===== src/rtl/fifo_stream_reader.sv =====
// Read-side master for sync_fifo: turns the FIFO's rd_en/empty interface with RD_LATENCY
// read data into a registered valid/ready stream, prefetching into a small circular buffer.
module fifo_stream_reader #(
    parameter int WIDTH      = 8,
    parameter int RD_LATENCY = 1
) (
    input  logic                               i_clk,
    input  logic                               i_rst_n,
    output logic                               o_fifo_rd_en,
    input  logic                               i_fifo_empty,
    input  logic [WIDTH-1:0]                   i_fifo_rd_data,
    output logic                               o_m_valid,
    input  logic                               i_m_ready,
    output logic [WIDTH-1:0]                   o_m_data,
    output logic [$clog2(RD_LATENCY+3)-1:0]    o_buf_count
);

    localparam int BUF_DEPTH = RD_LATENCY + 2;
    localparam int CW        = $clog2(BUF_DEPTH + 1);
    localparam int PW        = $clog2(BUF_DEPTH);

    typedef logic [PW-1:0] ptr_t;

    logic [RD_LATENCY-1:0] pipe_q, pipe_d;
    logic [WIDTH-1:0]      buf_q [BUF_DEPTH];
    ptr_t                  head_q, head_d;
    ptr_t                  tail_q, tail_d;
    logic [CW-1:0]         count_q, count_d;
    logic [CW-1:0]         inflight;
    logic [CW:0]           occupancy;
    logic                  valid_q;
    logic [WIDTH-1:0]      data_q, data_d;
    logic                  rd_en, capture, pop;

    function automatic ptr_t ptr_inc(input ptr_t p);
        return (p == ptr_t'(BUF_DEPTH - 1)) ? '0 : p + ptr_t'(1);
    endfunction

    // Issue only needs registered state and the empty flag; ready never reaches rd_en.
    always_comb begin
        inflight = '0;
        for (int unsigned i = 0; i < RD_LATENCY; i++) begin
            inflight = inflight + CW'(pipe_q[i]);
        end
        occupancy = {1'b0, count_q} + {1'b0, inflight};
        rd_en     = i_rst_n && !i_fifo_empty && (occupancy < (CW+1)'(BUF_DEPTH));
    end

    assign capture = pipe_q[RD_LATENCY-1];
    assign pop     = valid_q && i_m_ready;

    always_comb begin
        pipe_d[0] = rd_en;
        for (int unsigned i = 1; i < RD_LATENCY; i++) begin
            pipe_d[i] = pipe_q[i-1];
        end

        head_d  = pop     ? ptr_inc(head_q) : head_q;
        tail_d  = capture ? ptr_inc(tail_q) : tail_q;
        count_d = count_q;
        if (capture && !pop) begin
            count_d = count_q + CW'(1);
        end else if (!capture && pop) begin
            count_d = count_q - CW'(1);
        end

        // Output data is registered, so look ahead: a word landing at the new head this
        // edge bypasses the array.
        data_d = data_q;
        if (count_d != '0) begin
            data_d = (capture && (head_d == tail_q)) ? i_fifo_rd_data : buf_q[head_d];
        end
    end

    always_ff @(posedge i_clk or negedge i_rst_n) begin
        if (!i_rst_n) begin
            pipe_q  <= '0;
            head_q  <= '0;
            tail_q  <= '0;
            count_q <= '0;
            valid_q <= 1'b0;
            data_q  <= '0;
        end else begin
            pipe_q  <= pipe_d;
            head_q  <= head_d;
            tail_q  <= tail_d;
            count_q <= count_d;
            valid_q <= (count_d != '0);
            data_q  <= data_d;
        end
    end

    always_ff @(posedge i_clk) begin
        if (capture) begin
            buf_q[tail_q] <= i_fifo_rd_data;
        end
    end

    assign o_fifo_rd_en = rd_en;
    assign o_m_valid    = valid_q;
    assign o_m_data     = data_q;
    assign o_buf_count  = count_q;

    a_no_overflow: assert property (@(posedge i_clk) disable iff (!i_rst_n)
        !(capture && !pop && (count_q == CW'(BUF_DEPTH))));

endmodule

===== config.mk =====
export PLATFORM = ihp-sg13g2
export DESIGN_NAME = fifo_stream_reader
export DESIGN_NICKNAME = d
export VERILOG_FILES = /design/src/rtl/fifo_stream_reader.sv
export SDC_FILE = /design/constraint.sdc
export NUM_CORES = 1
export LEC_CHECK = 0
export BUFFER_PORTS_ARGS = -buffer_cell sg13g2_buf_2
export CAP_MARGIN = 20
export CELL_PAD_IN_SITES_DETAIL_PLACEMENT = 0
export CELL_PAD_IN_SITES_GLOBAL_PLACEMENT = 1
export CORE_ASPECT_RATIO = 1.4
export CORE_MARGIN = 20
export CORE_UTILIZATION = 52
export CTS_CLUSTER_SIZE = 4
export DETAILED_ROUTE_END_ITERATION = 8
export PLACE_DENSITY_LB_ADDON = 0.1
export SLEW_MARGIN = 20
export SYNTH_ARGS = -nofsm -noshare
export SYNTH_HDL_FRONTEND = slang
export SYNTH_SLANG_ARGS = --single-unit

===== constraint.sdc =====
create_clock -name i_clk -period 1.6 [get_ports i_clk]
set_input_delay 0 -clock i_clk [delete_from_list [all_inputs] [get_ports i_clk]]
set_output_delay 0 -clock i_clk [all_outputs]
set_load 0.02 [all_outputs]

**Yosys cells after proc, flatten, opt, wreduce, memory -nomap -nowiden**

Memory sizes are Yosys's and may differ from the RTL's.
Index checks and enable logic that the tools add are counted.

- Input port bits: 12
- Memory bits (read-only): 0
- Bits in registers: 16
- Bits in writable memories: 24
- Memories kept: 1
- Bits in latches: 0
- Word-level logic and storage cells: 34

- Reduce and logical (&&, ||, !) cells: 10
- Multiply operators: 0
- Bitwise gates (word level): 0
- Muxes and demuxes: 8
- Equal/unequal tests: 3
- Order comparisons: 1
- $add $sub $neg: 5
- Div/mod/pow operators: 0
- Shift operators: 0

Memory list:

| memory | words | bits a word | rd ports | clocked after Yosys merged registers in | write ports | line | source |
|---|---|---|---|---|---|---|---|
| buf_q | 3 | 8 | 1 | 0 | 1 | 25 | `logic [WIDTH-1:0] buf_q [BUF_DEPTH];` |

Operators with widths:

| operator | number |
|---|---|
| two-way mux 2 bit | 5 |
| two-way mux 8 bit | 1 |
| adder 2 x 1 -> 2 bit, second input constant | 3 |
| logical AND 1 bit | 6 |
| == test 2 bit, second input constant | 2 |
| adder 2 x 1 -> 3 bit | 1 |
| logical NOT 1 bit | 3 |
| < comparator 3 x 2 -> 1 bit, second input constant | 1 |
| == test 2 bit | 1 |
| two-way mux 1 bit | 2 |
| nonzero test 2 bit | 1 |
| subtractor 2 x 1 -> 2 bit, second input constant | 1 |

**Depth between registers and ports, before layout**

Gate-level depths: netlist of run 1.

- Depth in word-level cells: 6
- Mapped depth: 8

**Worst setup path before layout of run 1**

Ideal clock, no wire load.

- Kind: flip-flop to flip-flop
- Start point: reg valid_q (netlist: o_m_valid)
- End point: reg data_q[0] (netlist: o_m_data[0])
- Data required time: 1.481 ns
- Data arrival time: 0.985 ns
- Path buffers: 3
- Clock period less this slack: 1.104 ns
- Setup slack: 0.496 ns
- Cell stages (with the launch flop): 9
- Setup time: 0.119 ns
- Path through: dfrbpq_1 -> buf_8 -> nand2_2 -> mux2_1 -> a22oi_1 -> buf_2 -> buf_4 -> nand3b_1 -> nand3_1

- Longest elaborated chain between the ends: 5
- Elaborated cells between the ends (all ways): 12

Ends and longest elaborated chain:

| what | line | source |
|---|---|---|
| start: declaration | 31 | `logic valid_q;` |
| start signal: assignment | 88 | `valid_q <= (count_d != '0);` |
| logical AND 1 bit * | 50 | `assign pop = valid_q && i_m_ready;` |
| parallel branches: the longest is 4 deep, another holds memory (3 x 8 bit) | -- |  |
| end signal: assignment | 89 | `data_q <= data_d;` |
| end: declaration | 32 | `logic [WIDTH-1:0] data_q, data_d;` |

Mark *: on every way between the ends.
A chain may end at the register's enable or synchronous reset.

**Worst setup path after layout of run 1**

- Start point: reg valid_q (netlist: o_m_valid)
- End point: reg data_q[5] (netlist: o_m_data[5])

The elaborated chain is that of the path after synthesis.

==> impl_metrics.yaml, run 1 <==
run_status:
  status: "completed"
detailed_routing:
  ant_nets: 0
  routed_wl_um: 7686
  drt_first_iter_violations: 79
  drcViolationCount: 0
  via_count: 1821
  wl_per_cell_um: 26.69
  avgViaCountPerCell: 6.323
  first_pass_iters: 4
cells_and_area:
  diodes: 0
  nets: 302
  area_delta_synth_final_pct: 15.67
  final_util_pct: 64.12
  final_common_cell: "dfrbpq_1"
  layout.cells.non_filler: 288
  multi_input_area_um2: 1867
  final_cell_mix: "dfrbpq_1 (40), mux2_1 (26), a21oi_1 (26)"
  regArea_um2: 1960
  fillers: 382
  drive_gt1_share_pct: 12.15
min_path:
  min_to: "capture$_DFF_PN0_"
  hold_depth: 3
  min_from: "i_rst_n"
  hold_path.class: "in2reg"
global_routing:
  grt_usage_pct: 6.699
  antenna_found_initial: 0
  grt_max_degree: 9
  grt-ovfl-total: 0
  grt_pass1_wl_um: 11860
  grt_pass1_vias: 1798
clock_tree:
  clock_latency_ns: 0.23
  cts_setup_buffers: 0
  cts_buffers: 9
  cts_root_buf: "buf_4"
  cts_max_path_buffers: 2
  htreeDepth: 3
  cts_sinks: 40
  cts_tree: "built"
  clkTransAtPathRegs_ns: 0.04
logic_synthesis:
  ys_seq_elements: 40
  syn_area_per_cell_um2: 18.59
  syn_area_um2: 4053
  ys_warn_count: 1
  synth.yosys.seq_area_share_pct: 48.34
  yosysUniqueCellTypes: 25
  synth_cells: 218
  synth_top_flop_cell: "dfrbpq_1"
worst_setup_path:
  critical_path_arrival_ns: 1.46
  r2r_start: "o_m_valid$_DFF_PN0_"
  rr_worst_depth: 8
  cp_max_fo: 8
  required_ns: 1.71
  r2r-end: "o_m_data[5]$_DFFE_PN0P_"
  critPathKind: "reg2reg"
  r2r_slack_ns: 0.25
  cp-end-kind: "flop"
  startpoint_type: "flop"
power:
  pwr-share-comb_pct: 35.4
  cellPowerDensity_nw_per_um2: 905.6
  switchingPower_mw: 1.221
  p_leak_nw: 189.2
  seqPwrFrac_pct: 54.4
  ir_worst_vdd_mv: 6.609
  intPower_mw: 3.024
  clockPowerShare_pct: 10.2
  swShare_pct: 28.76
timing:
  drv_fanout: 0
  maxSlewHeadroom_pct: 80.15
  hold_slack_ns: 0.02449
  setup_tns_ns: 0
  hold_violations: 0
  rsz0062_at_grt: "false"
  clock.fmax_ghz: 0.7400
  worst_slew_pin_slew_ns: 0.4976
  period_minus_slack_ns: 1.351
  maxSlewViolCount: 0
  skew_ns: 0.006000
  setup_viol: 0
  period_share_pct: 84.46
die:
  core_area_um2: 7312
  dieArea_um2: 16560
  num_io_pins: 24
  start_util_pct: 55.43
  fp.dieW_um: 114.6
  die_y_um: 144.5
  fp-row-count: 26
  taps: 0
placed_design:
  dp.cells: 270
  dp_hpwl_um: 5734
  place_congestion: 0.4728
  io_buffers: 23
job:
  max-cap-violations: 0
-- cell families after synthesis --
kind of cell	after synthesis	share of synthesized area, %
AO/OA/AOI/OAI	49	13.07
XOR/XNOR	5	1.791
buffers and inverters	22	5.416
flip-flops	40	48.34
multiplexers	26	11.64
other	1	0.1791
AND/OR/NAND/NOR	75	19.56
-- metal layers --
metal	vias to the layer above	wire length, µm	track usage, %	part of all wire [%]
Metal5	-	0	0	0
Metal4	0	378	0.02762	4.9
Metal3	60	3106	10.17	40
Metal2	823	4200	17.21	55
Metal1	938	-	-	-
-- cell usage after synthesis, types with 2 or more instances --
master	count	share of area, %
xnor2_1	5	1.8
a21o_1	9	2.8
a22oi_1	2	0.54
inv_1	2	0.27
a221oi_1	9	3.2
buf_1	12	2.1
nand2b_1	9	2.0
buf_2	4	0.90
nor2b_1	4	0.90
a21oi_1	26	5.8
nand3b_1	17	5.3
buf_8	3	1.7
o21ai_1	3	0.67
nand2_1	3	0.54
mux2_1	26	12
and2_1	4	0.90
nor2_1	3	0.54
dfrbpq_1	40	48
and3_1	16	5.0
nand3_1	16	3.6
-- critical path, cell delays in order, from the launching register on --
cell	delay, ns
dfrbpq_1	0.19
buf_1	0.16
buf_1	0.20
buf_1	0.17
and3_1	0.15
a21oi_1	0.04
a221oi_1	0.14
nand3b_1	0.13
nand3_1	0.05
-- worst max path at each step --
| stage | startpoint | end |
|---|---|---|
| 2_1_floorplan | o_m_valid$_DFF_PN0_ | o_m_data[0]$_DFFE_PN0P_ |
| 3_3_place_gp | o_m_valid$_DFF_PN0_ | o_m_data[5]$_DFFE_PN0P_ |
| 3_5_place_dp | o_m_valid$_DFF_PN0_ | o_m_data[6]$_DFFE_PN0P_ |
| 4_1_cts | o_m_valid$_DFF_PN0_ | o_m_data[5]$_DFFE_PN0P_ |
| 5_1_grt | o_m_valid$_DFF_PN0_ | o_m_data[5]$_DFFE_PN0P_ |
| 6_report | o_m_valid$_DFF_PN0_ | o_m_data[5]$_DFFE_PN0P_ |
-- final cells by class --
cell class,instances,area share [%]
Clock buffer,9,2.786
Inverter,2,0.2322
Multi-Input combinational cell,155,39.82
Sequential cell,40,41.80
Tie cell,24,3.715
Timing Repair Buffer,58,11.65
-- through the flow --
step	setup slack, ns	total power [mW]	cell area, µm²
2_1_floorplan	0.4960	3.408	4220
3_3_place_gp	0.3279	3.737	4411
3_5_place_dp	0.2908	3.815	4411
4_1_cts	0.2679	4.264	4688
5_1_grt	0.1573	4.490	4688
6_report	0.2486	4.246	4688
-- timing repair --
action,in CTS,in global routing
hold buffers,9,0
gates resized for setup,0,0
endpoints found under the hold margin,30,0
-- state kept, by name, indices dropped and copies added (netlist names) --
name	count
head_q	2
o_m_data	8
o_buf_count	2
capture	1
o_m_valid	1
tail_q	2
buf_q	24
-- power groups by stage --
stage	registers (mW)	logic, mW	clock network (mW)
floorplan	2.32	1.09	0
global placement	2.30	1.43	0
detailed placement	2.33	1.49	0
CTS	2.31	1.51	0.444
global route	2.36	1.65	0.485
finish	2.31	1.50	0.434
No activity file was read; power rests on OpenSTA's default activity.
==> inputs of run 2 (changes only) <==
--- a/config.mk
+++ b/config.mk
@@ -11,7 +11,7 @@
 export CELL_PAD_IN_SITES_GLOBAL_PLACEMENT = 1
 export CORE_ASPECT_RATIO = 1.4
 export CORE_MARGIN = 20
-export CORE_UTILIZATION = 52
+export CORE_UTILIZATION = 48
 export CTS_CLUSTER_SIZE = 4
 export DETAILED_ROUTE_END_ITERATION = 8
 export PLACE_DENSITY_LB_ADDON = 0.1
==> constraint.sdc (replaced) <==
create_clock -name i_clk -period 1.3 [get_ports i_clk]
set_input_delay 0 -clock i_clk [delete_from_list [all_inputs] [get_ports i_clk]]
set_output_delay 0 -clock i_clk [all_outputs]
set_load 0.02 [all_outputs]
==> run 2 against run 1 <==
Compared with the run above: critical path depth fell by 2; routed wire length fell by 4.7%; non-clock buffer count rose by 7; highest routed layer unchanged; fmax rose by 13%; combinational power rose by 26%; utilization fell by 5.6 points.
==> impl_metrics.yaml, run 2 (synthesized netlist as in run 1, its figures left out) <==
global_routing:
  grt_pass1_wl_um: 11820
  grt_pass1_vias: 1860
  grt-ovfl-total: 0
  grt_usage_pct: 6.253
  grt_max_degree: 9
  antenna_found_initial: 0
die:
  num_io_pins: 24
  fp.dieW_um: 117.7
  start_util_pct: 49.56
  dieArea_um2: 17500
  taps: 0
  die_y_um: 148.7
  fp-row-count: 28
  core_area_um2: 8179
worst_setup_path:
  cp_max_fo: 8
  critical_path_arrival_ns: 1.30
  cp-end-kind: "flop"
  required_ns: 1.41
  startpoint_type: "flop"
  critPathKind: "reg2reg"
run_status:
  status: "completed"
power:
  cellPowerDensity_nw_per_um2: 1096
  power_mw: 5.247
  ir_worst_vdd_mv: 8.165
  p_leak_nw: 236.0
detailed_routing:
  ant_nets: 0
  drt_first_iter_violations: 99
  drcViolationCount: 0
  routed-wl-metal4_um: 244
  highest_layer: "Metal4"
  routed_wl_um: 7321
  wl_per_cell_um: 24.82
  dr_wl_metal3_um: 3051
  wl_metal2_um: 4025
  via_count: 1781
  avgViaCountPerCell: 6.037
  first_pass_iters: 4
timing:
  period_minus_slack_ns: 1.195
  period_share_pct: 91.94
  rsz0062_at_grt: "true"
  worst_slew_pin_slew_ns: 0.5680
  maxSlewHeadroom_pct: 77.35
  skew_ns: 0.003267
  clock.fmax_ghz: 0.8366
  drv_fanout: 0
  setup_tns_ns: 0
  hold_violations: 0
  maxSlewViolCount: 0
  setup_viol: 0
  fin_ws_ns: 0.1047
placed_design:
  dp_hpwl_um: 5353
  place_congestion: 0.4680
  io_buffers: 23
  pre_cts_ws_ns: 0.1040
  place_area_um2: 4489
cells_and_area:
  largest_reg_flops: 24
  final_common_cell: "dfrbpq_1"
  final_cell_mix: "dfrbpq_1 (39), buf_2 (27), mux2_1 (26), a21oi_1 (26), buf_1 (26)"
  nets: 309
  area_delta_synth_final_pct: 18.13
  diodes: 0
  fin_area_um2: 4788
  drive_gt1_share_pct: 13.90
  top_register: "buf_q"
  fillers: 457
clock_tree:
  htreeDepth: 3
  cts_buffers: 9
  cts_sinks: 40
  clkTransAtPathRegs_ns: 0.04
  cts_root_buf: "buf_4"
  cts_tree: "built"
  cts_max_path_buffers: 2
  clock_latency_ns: 0.23
job:
  max-cap-violations: 0
min_path:
  hold_path.class: "in2reg"
run 2: changes by cell type in the layout (fill, tap and decap cells not counted), sizes merged:
cell	delta
buf	+6
dlygate4sd3	+1
run 2: stage by stage:
step	util (%)	hold slack (ns)	cells
3_5_place_dp	54.88	0.1910	276
5_1_grt	58.54	0.1978	295
6_report	58.54	0.1622	295
2_1_floorplan	-	0.09701	241
3_3_place_gp	54.88	0.1931	276
4_1_cts	58.47	0.1635	295
run 2: final timing paths:
path	start	to	slack, ns	cells after the start
max	tail_q[0]$_DFFE_PN0P_	o_m_data[3]$_DFFE_PN0P_	0.10	6
min	i_m_ready	o_buf_count[1]$_DFF_PN0_	0.16	5
max reg2reg	tail_q[0]$_DFFE_PN0P_	o_m_data[3]$_DFFE_PN0P_	0.10	6
min reg2reg	o_m_data[7]$_DFFE_PN0P_	o_m_data[7]$_DFFE_PN0P_	0.32	2
max in group asynchronous	i_rst_n	o_m_data[4]$_DFFE_PN0P_	0.62	3
min in group asynchronous	i_rst_n	tail_q[0]$_DFFE_PN0P_	0.36	2
run 2: area by class of cell:
cell class                      count  area (µm²)  area share, %
Clock buffer                        9       130.6          2.728
Tie cell                           24       174.2          3.638
Multi-Input combinational cell    155        1867          38.99
Inverter                            2       10.89         0.2274
Timing Repair Buffer               65       644.1          13.45
Sequential cell                    40        1961          40.96
run 2: power breakdown:
part	switching [mW]	internal, mW	total (mW)
registers	0.305	2.53	2.83
logic	0.889	1.00	1.89
clock network	0.269	0.254	0.523
run 2: worst max-delay path, cell delays in order, from the launching register on:
cell      delay, ns
dfrbpq_1       0.24
nor2b_1        0.16
a22oi_1        0.09
a221oi_1       0.20
buf_1          0.22
nand3b_1       0.11
nand3_1        0.06
run 2: repair_timing:
action,CTS,global route
setup buffers,0,0
hold endpoints to repair,32,0
gates resized for setup,0,3
endpoints found under the setup margin,0,6
hold buffers,10,0
run 2: per-layer routing:
layer / vias up / track usage [%]
Metal4: 0 / 0
Metal1: 955 / -
Metal2: 788 / 17.36
Metal3: 38 / 8.845
Metal5: - / 0
==> inputs of run 3 (changes only) <==
--- a/config.mk
+++ b/config.mk
@@ -9,11 +9,11 @@
 export CAP_MARGIN = 20
 export CELL_PAD_IN_SITES_DETAIL_PLACEMENT = 0
 export CELL_PAD_IN_SITES_GLOBAL_PLACEMENT = 1
-export CORE_ASPECT_RATIO = 1.4
 export CORE_MARGIN = 20
 export CORE_UTILIZATION = 48
 export CTS_CLUSTER_SIZE = 4
 export DETAILED_ROUTE_END_ITERATION = 8
+export HOLD_SLACK_MARGIN = 0.1
 export PLACE_DENSITY_LB_ADDON = 0.1
 export SLEW_MARGIN = 20
 export SYNTH_ARGS = -nofsm -noshare
==> run 3 against run 2 <==
Compared with the run above: design area is 0.68% higher; first-iteration DRC count is 8.1% lower; register-to-register slack hardly changed; critical endpoint is now o_m_data[2]$_DFFE_PN0P_; hold slack worse by 0.025 ns; count of clock-buffer cells in the layout stayed put; sequential power hardly changed; clock skew is 0.00074 ns lower; setup slack better by 0.010 ns; sequential share of layout area is 0.32 points lower; utilization is 1.9 points higher; routed wire length is 2.1% lower; critical path depth is 1 higher.
==> impl_metrics.yaml, run 3 (synthesized netlist as in run 1, its figures left out) <==
run_status:
  status: "completed"
worst_setup_path:
  startpoint_type: "flop"
  critical_path_arrival_ns: 1.29
  cp-end-kind: "flop"
  required_ns: 1.40
  crit_buf_inv: 2
  cp_cell_sequence: "nor2b_1 -> a22oi_1 -> a221oi_1 -> buf_1 -> buf_1 -> nand3b_1 -> nand3_1"
  slowest_delay_ns: 0.23
  cp_max_fo: 6
  cpMostUsedCell: "buf_1"
  critPathKind: "reg2reg"
  cp_top_family: "simple AND/OR/NAND/NOR gates"
  cp_slowest_cell: "dfrbpq_1"
detailed_routing:
  first_pass_iters: 4
  drcViolationCount: 0
  avgViaCountPerCell: 5.805
  wl_metal2_um: 3775
  routed_wl_um: 7169
  dr_wl_metal3_um: 3242
  routed-wl-metal4_um: 152
  via_count: 1753
  drt_first_iter_violations: 91
  wl_per_cell_um: 23.74
  ant_nets: 0
clock_tree:
  cts_root_buf: "buf_4"
  clkTransAtPathRegs_ns: 0.04
  cts_buffers: 9
  cts_max_path_buffers: 2
  clock_latency_ns: 0.22
  cts_tree: "built"
  htreeDepth: 3
  cts_sinks: 40
placed_design:
  dp.cells: 278
  place_area_um2: 4487
  io_buffers: 23
  dp_hpwl_um: 5420
  place_congestion: 0.4828
cells_and_area:
  area_delta_synth_final_pct: 18.93
  top_register: "buf_q"
  layout.cells.non_filler: 302
  fillers: 426
  final_cell_mix: "dfrbpq_1 (40), buf_1 (34), buf_2 (27)"
  largest_reg_flops: 24
  fin_area_um2: 4821
  diodes: 0
  final_common_cell: "dfrbpq_1"
  nets: 316
  drive_gt1_share_pct: 12.91
power:
  ir_worst_vdd_mv: 10.35
  p_leak_nw: 221.4
  power_mw: 5.239
  cellPowerDensity_nw_per_um2: 1087
die:
  dieArea_um2: 17400
  start_util_pct: 50.85
  fp-row-count: 23
  num_io_pins: 24
  taps: 0
  core_area_um2: 7971
  fp.dieW_um: 131.9
  die_y_um: 131.9
timing:
  clock.fmax_ghz: 0.8439
  period_share_pct: 91.15
  worst_slew_pin_slew_ns: 0.2291
  period_minus_slack_ns: 1.185
  setup_tns_ns: 0
  rsz0062_at_grt: "false"
  drv_fanout: 0
  skew_ns: 0.002528
  maxSlewHeadroom_pct: 90.86
  hold_violations: 0
  setup_viol: 0
  maxSlewViolCount: 0
global_routing:
  grt-ovfl-total: 0
  grt_pass1_wl_um: 11510
  grt_usage_pct: 5.825
  grt_max_degree: 9
  antenna_found_initial: 0
  grt_pass1_vias: 1868
job:
  max-cap-violations: 0
min_path:
  hold_path.class: "in2reg"
[run 3: cell count changes in the layout (fill, tap and decap cells not counted), sizes merged]
cell / previous run / this run
buf: 64 / 71
[run 3: per-layer routing]
layer | part of all wire [%] | global-route usage [%] | vias up
Metal3 | 45 | 9.480 | 26
Metal1 | - | - | 964
Metal4 | 2.1 | 0 | 0
Metal5 | 0 | 0 | -
Metal2 | 53 | 14.42 | 763
[run 3: worst min-delay path, stage by stage]
cell,delay [ns]
buf_2,0.08
nand2_2,0.08
xnor2_1,0.10
xnor2_1,0.06
[run 3: through the flow]
stage / hold slack (ns) / util [%] / worst slack, ns
after floorplan: 0.09701 / - / 0.1960
after global placement: 0.1835 / 56.29 / 0.09757
after detailed placement: 0.1854 / 56.29 / 0.05607
after CTS: 0.1690 / 59.98 / 0.04636
after global routing: 0.1583 / 60.48 / 0.01417
final: 0.1371 / 60.48 / 0.1150
[run 3: cell type report]
cell class	count	area [µm²]	area share [%]
clock buffer	9	130.6	2.710
inverter	2	10.89	0.2258
multi-input combinational	155	1867	38.73
sequential	40	1960	40.65
tie	24	174.2	3.613
timing repair buffer	72	678.6	14.08
[run 3: path summary, 6_finish.rpt]
kind / from / slack [ns] / end / cells past startpoint
worst max-delay path: tail_q[0]$_DFFE_PN0P_ / 0.12 / o_m_data[2]$_DFFE_PN0P_ / 7
worst min-delay path: i_m_ready / 0.14 / o_buf_count[0]$_DFF_PN0_ / 4
worst max register to register: tail_q[0]$_DFFE_PN0P_ / 0.12 / o_m_data[2]$_DFFE_PN0P_ / 7
worst min register to register: o_m_data[7]$_DFFE_PN0P_ / 0.32 / o_m_data[7]$_DFFE_PN0P_ / 2
max in group asynchronous: i_rst_n / 1.06 / o_m_data[1]$_DFFE_PN0P_ / 2
min in group asynchronous: i_rst_n / 0.20 / capture$_DFF_PN0_ / 2
[run 3: report_power, final]
group / switching (mW) / internal [mW]
combinational: 0.868 / 1.00
sequential: 0.311 / 2.53
clock: 0.274 / 0.254
total: 1.45 / 3.79
[run 3: timing repair]
item                       in CTS  in global routing
setup buffers                   0                  5
hold buffers                   10                  0
hold endpoints to repair       33                  0
gates resized for setup         0                  2
setup endpoints to repair       0                  7
